$ cat src/rtl/mem_io_responder.sv
// Data-side bus responder: turns MEM stage MREQ/IORQ requests into SRAM or I/O
// port cycles with per-target wait states, and stalls the MEM latch via D_wait.
//
// state  | meaning
// -------+----------------------------------------------------------------
// IDLE   | no access in flight; a request latches address/data/kind/dir
// ACCESS | bus cycle active; counts down wait states, final cycle strobes
// DONE   | access complete, D_wait low so the MEM latch captures; -> IDLE
module mem_io_responder #(
  parameter int unsigned MEM_WAIT = 1,
  parameter int unsigned IO_WAIT  = 2
) (
  input  logic        CLK,
  input  logic        RST,
  input  logic [15:0] D_addr,
  input  logic [7:0]  D_data_out,
  input  logic        IORQ,
  input  logic        MREQ,
  input  logic        RD,
  input  logic        WR,
  output logic [7:0]  D_data_in,
  output logic        D_wait,
  output logic [15:0] sram_addr,
  output logic [7:0]  sram_dout,
  input  logic [7:0]  sram_din,
  output logic        sram_ce_n,
  output logic        sram_oe_n,
  output logic        sram_we_n,
  output logic [7:0]  io_addr,
  output logic [7:0]  io_wdata,
  output logic        io_rd,
  output logic        io_wr,
  input  logic [7:0]  io_rdata,
  output logic        bus_err
);

  localparam logic [3:0] MEM_CNT = 4'(MEM_WAIT);
  localparam logic [3:0] IO_CNT  = 4'(IO_WAIT);

  typedef enum logic [1:0] {
    ST_IDLE   = 2'd0,
    ST_ACCESS = 2'd1,
    ST_DONE   = 2'd2
  } state_t;

  state_t     state, state_nxt;
  logic [3:0] cnt, cnt_nxt;
  logic       is_io, is_wr;
  logic       req;
  logic       start;
  logic       active;
  logic       last;

  assign req    = IORQ | MREQ;
  assign active = (state == ST_ACCESS) && req;
  assign last   = active && (cnt == 4'd0);

  always_ff @(posedge CLK or negedge RST) begin
    if (!RST) begin
      state <= ST_IDLE;
      cnt   <= 4'd0;
    end else begin
      state <= state_nxt;
      cnt   <= cnt_nxt;
    end
  end

  always_comb begin
    state_nxt = state;
    cnt_nxt   = cnt;
    start     = 1'b0;
    case (state)
      ST_IDLE: begin
        if (req) begin
          start     = 1'b1;
          cnt_nxt   = IORQ ? IO_CNT : MEM_CNT;
          state_nxt = ST_ACCESS;
        end
      end
      ST_ACCESS: begin
        // A dropped request is a pipeline flush: abandon without strobing.
        if (!req) begin
          cnt_nxt   = 4'd0;
          state_nxt = ST_IDLE;
        end else if (cnt == 4'd0) begin
          state_nxt = ST_DONE;
        end else begin
          cnt_nxt = cnt - 4'd1;
        end
      end
      ST_DONE: begin
        state_nxt = ST_IDLE;
      end
      default: begin
        cnt_nxt   = 4'd0;
        state_nxt = ST_IDLE;
      end
    endcase
  end

  // Request attributes are latched once; later input changes are ignored.
  always_ff @(posedge CLK or negedge RST) begin
    if (!RST) begin
      sram_addr <= 16'h0000;
      sram_dout <= 8'h00;
      io_addr   <= 8'h00;
      io_wdata  <= 8'h00;
      is_io     <= 1'b0;
      is_wr     <= 1'b0;
      bus_err   <= 1'b0;
    end else if (start) begin
      sram_addr <= D_addr;
      sram_dout <= D_data_out;
      io_addr   <= D_addr[7:0];
      io_wdata  <= D_data_out;
      is_io     <= IORQ;
      is_wr     <= WR;
      bus_err   <= bus_err | (IORQ & MREQ) | (RD == WR);
    end
  end

  always_ff @(posedge CLK or negedge RST) begin
    if (!RST) begin
      D_data_in <= 8'h00;
    end else if (last && !is_wr) begin
      D_data_in <= is_io ? io_rdata : sram_din;
    end
  end

  // Strobes decode from state so an async reset releases them immediately.
  always_comb begin
    sram_ce_n = ~(active && !is_io);
    sram_oe_n = ~(active && !is_io && !is_wr);
    sram_we_n = ~(last && !is_io && is_wr);
    io_rd     = last && is_io && !is_wr;
    io_wr     = last && is_io && is_wr;
    D_wait    = RST && req && (state != ST_DONE);
  end

endmodule
$ cat config.mk
export PLATFORM = asap7
export DESIGN_NAME = mem_io_responder
export DESIGN_NICKNAME = d
export VERILOG_FILES = /design/src/rtl/mem_io_responder.sv
export SDC_FILE = /design/constraint.sdc
export NUM_CORES = 1
export LEC_CHECK = 0
export BUFFER_PORTS_ARGS = -buffer_cell BUFx4_ASAP7_75t_R
export CAP_MARGIN = 10
export CORE_MARGIN = 2
export CORE_UTILIZATION = 45
export CORNER = BC
export DETAILED_ROUTE_END_ITERATION = 12
export GPL_TIMING_DRIVEN = 0
export PLACE_DENSITY_LB_ADDON = 0.12
export SYNTH_ARGS = -nofsm -noshare
export SYNTH_HDL_FRONTEND = slang
export SYNTH_SLANG_ARGS = --single-unit
$ cat constraint.sdc
# times in ps, capacitances in fF
create_clock -name CLK -period 160 [get_ports CLK]
set_input_delay 16 -clock CLK [delete_from_list [all_inputs] [get_ports CLK]]
set_output_delay 16 -clock CLK [all_outputs]
set_load 0.5 [all_outputs]
==> results.json, run 1 <==
{
  "antenna_cells": 0,
  "whs_path_depth": 3,
  "grt_pass1_vias": 2642,
  "nets": 474,
  "min_path_type": "primary input to flop",
  "final_util_pct": 79.6,
  "dieArea_um2": 151,
  "r2r_cells": 6,
  "cp.required_ps": 144,
  "synth.avg_cell_area_um2": 0.135,
  "finalCritPeriodShare_pct": 127,
  "cts_root_buf": "BUFx2",
  "tns_ps": -268,
  "synth-seq-cells": 41,
  "totalWireLength_um": 845,
  "port_buffers": 100,
  "h-tree-depth": 2,
  "drive_gt1_share_pct": 55.0,
  "rsz0062_at_grt": "yes",
  "drc_errors": 0,
  "core_area_um2": 66.5,
  "grt_overflow": 0,
  "die_w_um": 12.3,
  "p_leak_nw": 29.7,
  "pre_cts_ws_ps": -24.8,
  "clock_skew_ps": 3.20,
  "worst_setup_path_end_kind": "output port",
  "num_vias": 2686,
  "final-setup-viol-count": 21,
  "power_switching_w": 0.00100,
  "outcome": "finished with violations",
  "dp_hpwl_um": 610,
  "placed_cells": 430,
  "seqPwrFrac_pct": 28.1,
  "whs_endpoint": "sram_addr[13]",
  "numCtsBuffers": 5,
  "worst_pin_slew_ps": 59.9,
  "setup.worst_path.start_class": "flop",
  "finalHoldViolCount": 0,
  "routabilityCongestion": 0.547,
  "setup_slack_ps": -42.6,
  "critPathArrivalTime_ps": 187,
  "pin_count": 101,
  "rrSetupSlack_ps": -14,
  "start_util_pct": 46.7,
  "finalPower_w": 0.00294,
  "min-delay-start": "D_addr[13]",
  "viasPerCell": 5.49,
  "fp.dieH_um": 12.3,
  "wire_per_inst_um": 1.73,
  "synthToLayoutAreaGrowth_pct": 70.6,
  "synth.yosys.warnings": 1,
  "switching_share_pct": 34.1,
  "cap_violations": 0,
  "fmax_mhz": 4940,
  "route.m3.wl_um": 410,
  "wl_m2_um": 267,
  "grtUsageTotal_pct": 6.54,
  "clockBufferDepth": 2,
  "syn_area_um2": 31.0,
  "p_per_area_nw_per_um2": 55600,
  "irDropWorstVdd_v": 0.0170,
  "power_frac_clock_pct": 9.0,
  "grt_pass1_wl_mm": 1.29,
  "synth.distinct_cells": 24,
  "clk_pin_slew_worst_paths_ps": 28,
  "violations": "negative setup slack",
  "critPathKind": "flop to output port",
  "tritoncts": "built",
  "grt_max_degree": 26,
  "synth-seq-area-share_pct": 50.1,
  "relSlewSlack_pct": 81.3,
  "final_cell_mix": "BUFx4, BUFx2, INVx1",
  "cts_sinks": 41,
  "crit_fanout": 3,
  "slew_violations": 0,
  "firstDrtPassIters": 2,
  "rows": 30,
  "ant_nets": 0,
  "r2r-start": "cnt[2]",
  "layout_commonest_cell": "BUFx4",
  "clkLatencyLatePin_ps": 39,
  "p_int_w": 0.00194,
  "min_period_ps": 203,
  "p_comb_share_pct": 62.9,
  "m4_length_um": 95,
  "drt_first_iter_violations": 72,
  "r2r_end": "D_data_in[2]",
  "final_cells": 489,
  "synthCells": 230
}
critical path, stage by stage (launching register included):
cell and delay (ps):
DFFASRHQNx1 49, AND4x2 30, BUFx3 15, AND5x2 27, AND2x4 15, BUFx6f 10
layer usage:
layer / share of wire, % / GRT usage (%) / vias up
M7: 0 / 0 / -
M6: 0 / 0 / 0
M5: 8.5 / 3.61 / 0
M4: 11 / 3.12 / 64
M3: 49 / 12.9 / 182
M2: 32 / 12.5 / 1384
M1: - / - / 1056
area by class of cell:
class | count | area, um2
clock buffer | 8 | 0.948
tie | 41 | 1.79
sequential | 41 | 15.5
tap | 60 | 1.75
fill | 331 | 13.6
multi-input combinational | 111 | 12.6
buffer | 24 | 2.67
inverter | 50 | 2.25
timing repair buffer | 154 | 15.4
synth_stat cells, drive strengths merged:
cell type | number | area [um2]
INV | 50 | 2.19
DFFASRHQN | 41 | 15.5
AO21 | 29 | 2.54
BUF | 27 | 2.30
NOR2 | 26 | 2.27
NAND2 | 13 | 1.20
AOI21 | 10 | 1.17
OA211 | 10 | 1.17
AND3 | 6 | 0.525
AO32 | 4 | 0.467
OA21 | 3 | 0.306
AND4 | 2 | 0.219
OR2 | 2 | 0.175
XNOR2 | 2 | 0.321
AND2 | 1 | 0.0875
AND5 | 1 | 0.292
OAI21 | 1 | 0.117
OR4 | 1 | 0.102
TIEHI | 1 | 0.0437
registers in the layout (all words and copies together) (netlist names):
register / flops
sram_addr: 16
bus_err: 1
D_data_in: 8
state: 2
io_wdata: 8
cnt: 4
is_io: 1
is_wr: 1
per-stage QoR:
stage / hold WS (ps) / cell area, um2
floorplan: -0.903 / 32.8
global placement: 31.8 / 44.7
detailed placement: 32.3 / 44.7
CTS: 1.42 / 50.0
global route: -0.235 / 52.9
finish: 2.63 / 52.9
power groups by stage:
stage	Combinational (W)	Clock [W]	Sequential, W
after floorplan	0.000848	0	0.000788
after global placement	0.00139	0	0.000801
after detailed placement	0.00140	0	0.000802
after CTS	0.00161	0.000269	0.000784
after global routing	0.00194	0.000279	0.000840
final	0.00185	0.000266	0.000827
worst max-delay path by stage:
stage | start | endpoint | slack [ps] | depth (start not counted)
final | cnt[2] | io_rd | -43 | 5
after global routing | cnt[2] | sram_we_n | -50 | 5
after CTS | cnt[0] | sram_we_n | -60 | 7
after detailed placement | cnt[1] | sram_we_n | -25 | 7
after global placement | cnt[1] | sram_we_n | -25 | 7
after floorplan | cnt[1] | D_data_in[0] | -4 | 6
timing repair:
item / 4_1_cts / 5_1_grt
hold buffers: 29 / 0
pin swaps: 12 / 4
hold endpoints to repair: 67 / 0
gates cloned: 1 / 3
setup buffers: 15 / 8
endpoints found under the setup margin: 36 / 40
gates resized for setup: 29 / 47
cells by family (layout without fill, tap and decap cells):
group | count (synthesis) | after routing | synth area share (%)
XOR/XNOR | 2 | 2 | 1.03
AND/OR/NAND/NOR | 52 | 52 | 15.7
AO/OA/AOI/OAI | 57 | 57 | 18.6
flip-flops | 41 | 41 | 50.1
other | 1 | 41 | 0.141
buffers and inverters | 77 | 236 | 14.5
No activity file was read; power rests on OpenSTA's default activity.
==> run 2, diff against run 1 <==
--- a/config.mk
+++ b/config.mk
@@ -8,7 +8,7 @@
 export BUFFER_PORTS_ARGS = -buffer_cell BUFx4_ASAP7_75t_R
 export CAP_MARGIN = 10
 export CORE_MARGIN = 2
-export CORE_UTILIZATION = 45
+export CORE_UTILIZATION = 30
 export CORNER = BC
 export DETAILED_ROUTE_END_ITERATION = 12
 export GPL_TIMING_DRIVEN = 0
==> results.json, run 2 (synthesis results as in run 1) <==
{
  "outcome": "finished with violations",
  "violations": "negative setup slack",
  "viasPerCell": 5.22,
  "antenna_cells": 0,
  "p_leak_nw": 26.7,
  "placed_cells": 444,
  "critPathKind": "flop to output port",
  "cp.required_ps": 144,
  "numCtsBuffers": 5,
  "start_util_pct": 30.8,
  "setup.worst_path.start_class": "flop",
  "worst_pin_slew_ps": 79.9,
  "wl_m2_um": 283,
  "firstDrtPassIters": 2,
  "r2r_cells": 6,
  "ant_nets": 0,
  "wire_per_inst_um": 1.65,
  "largest_reg_flops": 16,
  "grt_overflow": 0,
  "whs_endpoint": "io_wdata[2]",
  "relSlewSlack_pct": 75.0,
  "crit_fanout": 3,
  "fmax_mhz": 4960,
  "clkLatencyLatePin_ps": 39,
  "num_vias": 2590,
  "r2r_end": "D_data_in[5]",
  "clock_skew_ps": 3.58,
  "finalCritPeriodShare_pct": 126,
  "route.m3.wl_um": 362,
  "grtUsageTotal_pct": 4.91,
  "worst_setup_path_end_kind": "output port",
  "final_cell_mix": "BUFx4, BUFx2, INVx1",
  "critPathArrivalTime_ps": 186,
  "layout_commonest_cell": "BUFx4",
  "regMostFlops": "sram_addr",
  "rows": 37,
  "dieArea_um2": 201,
  "die_w_um": 14.2,
  "grt_pass1_vias": 2544,
  "min_period_ps": 202,
  "largestRegisters": "sram_addr (16), D_data_in (8), io_wdata (8)",
  "m4_length_um": 84,
  "r2r-start": "cnt[3]",
  "tritoncts": "built",
  "totalWireLength_um": 819,
  "drive_gt1_share_pct": 48.1,
  "routabilityCongestion": 0.537,
  "rsz0062_at_grt": "yes",
  "drc_errors": 0,
  "clk_pin_slew_worst_paths_ps": 27,
  "irDropWorstVdd_v": 0.0137,
  "min_path_type": "primary input to flop",
  "finalHoldViolCount": 0,
  "drt_first_iter_violations": 69,
  "final-setup-viol-count": 14,
  "cap_violations": 0,
  "whs_path_depth": 3,
  "grt_max_degree": 33,
  "nets": 467,
  "dp_hpwl_um": 637,
  "core_area_um2": 101,
  "h-tree-depth": 2,
  "final_cells": 496,
  "finalPower_w": 0.00260,
  "fp.dieH_um": 14.2,
  "num-fill-cells": 585,
  "rrSetupSlack_ps": -14,
  "min-delay-start": "D_data_out[2]",
  "cts_sinks": 41,
  "setup_slack_ps": -41.6,
  "synthToLayoutAreaGrowth_pct": 61.6,
  "p_per_area_nw_per_um2": 51900,
  "clockBufferDepth": 2,
  "grt_pass1_wl_mm": 1.26,
  "cts_root_buf": "BUFx2",
  "pin_count": 101,
  "port_buffers": 100,
  "slew_violations": 0
}
-- run 2: cell count changes in the layout (fill, tap and decap cells not counted), moves of 2 or more --
cell     delta
BUFx4f      +2
BUFx3       -2
NOR2x2     -23
BUFx12f     -6
BUFx8       -2
NOR2x1     +23
-- run 2: worst max path at each step --
stage               slack, ps     start           end
CTS                       -59    cnt[0]     sram_we_n
global placement          -26    cnt[0]     sram_we_n
finish                    -42    cnt[3]         io_rd
detailed placement        -26  state[0]     sram_we_n
floorplan                  -4    cnt[1]  D_data_in[0]
global route              -48    cnt[3]     sram_we_n
-- run 2: cell type report --
type / instances / area (um2) / area share, %
clock buffers: 8 / 0.904 / 1.80
tie cells: 41 / 1.79 / 3.58
flip-flops and latches: 41 / 15.5 / 31.0
multi-input cells: 111 / 11.1 / 22.2
well taps: 74 / 2.16 / 4.30
plain buffers: 24 / 2.26 / 4.51
repair buffers: 147 / 14.1 / 28.2
inverters: 50 / 2.23 / 4.45
-- run 2: worst max-delay path, cell delays in order, from the launching register on --
cell	delay [ps]
DFFASRHQNx1	49
AND4x2	29
BUFx3	15
AND5x2	27
AND2x4	15
BUFx6f	10
-- run 2: layer usage --
metal / vias up / GRT usage [%] / part of all wire (%)
M1: 1042 / - / -
M4: 67 / 2.47 / 10
M5: 0 / 2.88 / 11
M2: 1322 / 9.49 / 35
M7: - / 0 / 0
M6: 0 / 0 / 0
M3: 159 / 9.38 / 44
-- run 2: through the flow --
step	hold slack, ps	worst slack (ps)	instance area [um2]	TNS (ps)	util [%]
floorplan	-0.903	-4.21	32.8	-36.3	-
global placement	32.3	-25.9	45.1	-195	44.7
detailed placement	32.7	-26.3	45.1	-208	44.7
CTS	2.21	-58.8	49.7	-413	49.3
global route	0.369	-47.7	50.1	-334	49.7
finish	3.67	-41.6	50.1	-275	49.7
-- run 2: what timing repair did --
item                                    4_1_cts  5_1_grt
endpoints found under the setup margin       35       28
setup buffers                                11        6
gates resized for setup                      19        8
hold buffers                                 29        0
hold endpoints to repair                     67        0
pin swaps                                    11        2
gates cloned                                  0        1
-- run 2: power breakdown --
part	total, W	switching [W]	internal [W]
clock network	0.000259	0.000124	0.000135
logic	0.00156	0.000596	0.000962
registers	0.000784	0.000140	0.000645
==> run 3, diff against run 2 <==
--- a/config.mk
+++ b/config.mk
@@ -12,7 +12,7 @@
 export CORNER = BC
 export DETAILED_ROUTE_END_ITERATION = 12
 export GPL_TIMING_DRIVEN = 0
-export PLACE_DENSITY_LB_ADDON = 0.12
+export PLACE_DENSITY_LB_ADDON = 0.1
 export SYNTH_ARGS = -nofsm -noshare
 export SYNTH_HDL_FRONTEND = slang
 export SYNTH_SLANG_ARGS = --single-unit
==> results.json, run 3 (synthesis results as in run 1) <==
{
  "die_w_um": 14.2,
  "wire_per_inst_um": 1.63,
  "core_area_um2": 101,
  "wl_m2_um": 302,
  "seqPwrFrac_pct": 27.1,
  "r2r-start": "cnt[3]",
  "finalCritPeriodShare_pct": 128,
  "slew_violations": 0,
  "m4_length_um": 82,
  "setup.worst_path.start_class": "flop",
  "grt_pass1_vias": 2571,
  "largest_reg_flops": 16,
  "nets": 499,
  "power_switching_w": 0.00103,
  "final_cell_mix": "BUFx4, BUFx2, INVx1",
  "numCtsBuffers": 5,
  "num-fill-cells": 569,
  "grt_max_degree": 29,
  "dieArea_um2": 201,
  "h-tree-depth": 2,
  "final_util_pct": 55.4,
  "worst_pin_slew_ps": 67.2,
  "irDropWorstVdd_v": 0.0147,
  "outcome": "finished with violations",
  "cap_violations": 0,
  "grt_overflow": 0,
  "finalHoldViolCount": 0,
  "layout_commonest_cell": "BUFx4",
  "violations": "negative setup slack",
  "path_cells": "AND4x2 -> BUFx3 -> AND5x2 -> AND2x4 -> BUFx6f",
  "p_comb_share_pct": 66.1,
  "crit_slowest_cell": "DFFASRHQNx1",
  "grt_pass1_wl_mm": 1.33,
  "antenna_cells": 0,
  "drc_errors": 0,
  "synthToLayoutAreaGrowth_pct": 80.1,
  "num_vias": 2750,
  "fp.dieH_um": 14.2,
  "tritoncts": "built",
  "switching_share_pct": 34.2,
  "clk_pin_slew_worst_paths_ps": 28,
  "clock_skew_ps": 3.91,
  "cp.required_ps": 144,
  "worst_setup_path_end_kind": "output port",
  "port_buffers": 100,
  "cts_sinks": 41,
  "clkLatencyLatePin_ps": 40,
  "p_int_w": 0.00197,
  "cts_root_buf": "BUFx2",
  "start_util_pct": 30.8,
  "pin_count": 101,
  "relSlewSlack_pct": 79.0,
  "final-setup-viol-count": 45,
  "tns_ps": -722,
  "largestRegisters": "sram_addr (16), D_data_in (8), io_wdata (8)",
  "dp_hpwl_um": 627,
  "regMostFlops": "sram_addr",
  "clockBufferDepth": 2,
  "holdWs_ps": 3.82,
  "rrSetupSlack_ps": -24,
  "p_leak_nw": 32.3,
  "grtUsageTotal_pct": 5.17,
  "routabilityCongestion": 0.543,
  "rows": 37,
  "slowest_delay_ps": 50,
  "viasPerCell": 5.22,
  "fmax_mhz": 4880,
  "firstDrtPassIters": 2,
  "route.m3.wl_um": 385,
  "rsz0062_at_grt": "yes",
  "seq_area_um2": 15.5,
  "ant_nets": 0,
  "r2r_end": "D_data_in[6]",
  "power_frac_clock_pct": 6.8,
  "crit_fanout": 3,
  "p_per_area_nw_per_um2": 53700,
  "min_period_ps": 205,
  "drive_gt1_share_pct": 57.8,
  "totalWireLength_um": 857,
  "min_path_type": "primary input to asynchronous set/reset pin",
  "critPathArrivalTime_ps": 189,
  "setup_slack_ps": -45.1,
  "critPathKind": "flop to output port",
  "r2r_cells": 7,
  "drt_first_iter_violations": 48,
  "multiInputGateArea_um2": 12.7
}
==> run 3: what timing repair did <==
item / 4_1_cts / 5_1_grt
hold endpoints to repair: 67 / 17
hold buffers: 29 / 17
pin swaps: 15 / 5
gates cloned: 5 / 0
setup buffers: 17 / 16
endpoints found under the setup margin: 43 / 52
gates resized for setup: 70 / 30
==> run 3: power groups by stage <==
| stage | clock network (W) | logic, W | registers (W) |
|---|---|---|---|
| 2_1_floorplan | 0 | 0.000848 | 0.000788 |
| 3_3_place_gp | 0 | 0.00140 | 0.000802 |
| 3_5_place_dp | 0 | 0.00141 | 0.000803 |
| 4_1_cts | 0.000209 | 0.00188 | 0.000807 |
| 5_1_grt | 0.000221 | 0.00208 | 0.000830 |
| 6_report | 0.000203 | 0.00198 | 0.000815 |
==> run 3: per-stage QoR <==
step	std cells	cell area, um2	power (W)	worst slack [ps]
5_1_grt	527	55.9	0.00313	-51.7
2_1_floorplan	270	32.8	0.00164	-4.21
6_report	527	55.9	0.00300	-45.1
3_5_place_dp	444	45.1	0.00221	-25.5
4_1_cts	502	53.0	0.00289	-59.6
3_3_place_gp	444	45.1	0.00221	-25.0
==> run 3: area by class of cell <==
class | instances | area share, %
timing repair buffer | 181 | 32.0
tie | 41 | 3.21
clock buffer | 6 | 0.966
sequential | 41 | 27.8
buffer | 22 | 5.14
multi-input combinational | 111 | 22.7
inverter | 50 | 4.10
tap | 74 | 3.86
clock inverter | 1 | 0.157
==> run 3: per-layer routing <==
| layer | global-route usage (%) | part of all wire, % | vias up |
|---|---|---|---|
| M5 | 2.92 | 10 | 0 |
| M6 | 0 | 0 | 0 |
| M3 | 9.43 | 45 | 147 |
| M2 | 10.8 | 35 | 1427 |
| M1 | - | - | 1105 |
| M7 | 0 | 0 | - |
| M4 | 2.41 | 9.6 | 71 |
==> run 3: how the worst max path moves through the flow <==
stage               startpoint           end  slack, ps  cells after the start
floorplan               cnt[1]  D_data_in[0]         -4                      6
global placement      state[0]     sram_we_n        -25                      6
detailed placement    state[0]     sram_we_n        -26                      6
CTS                     cnt[0]     sram_we_n        -60                      7
global route            cnt[3]         io_rd        -52                      5
finish                  cnt[3]         io_rd        -45                      5
==> run 3: critical path, delay by kind of cell (launching register included) <==
family	cells	cell delay [ps]
simple gates	3	72
buf+inv	2	25
flops	1	50
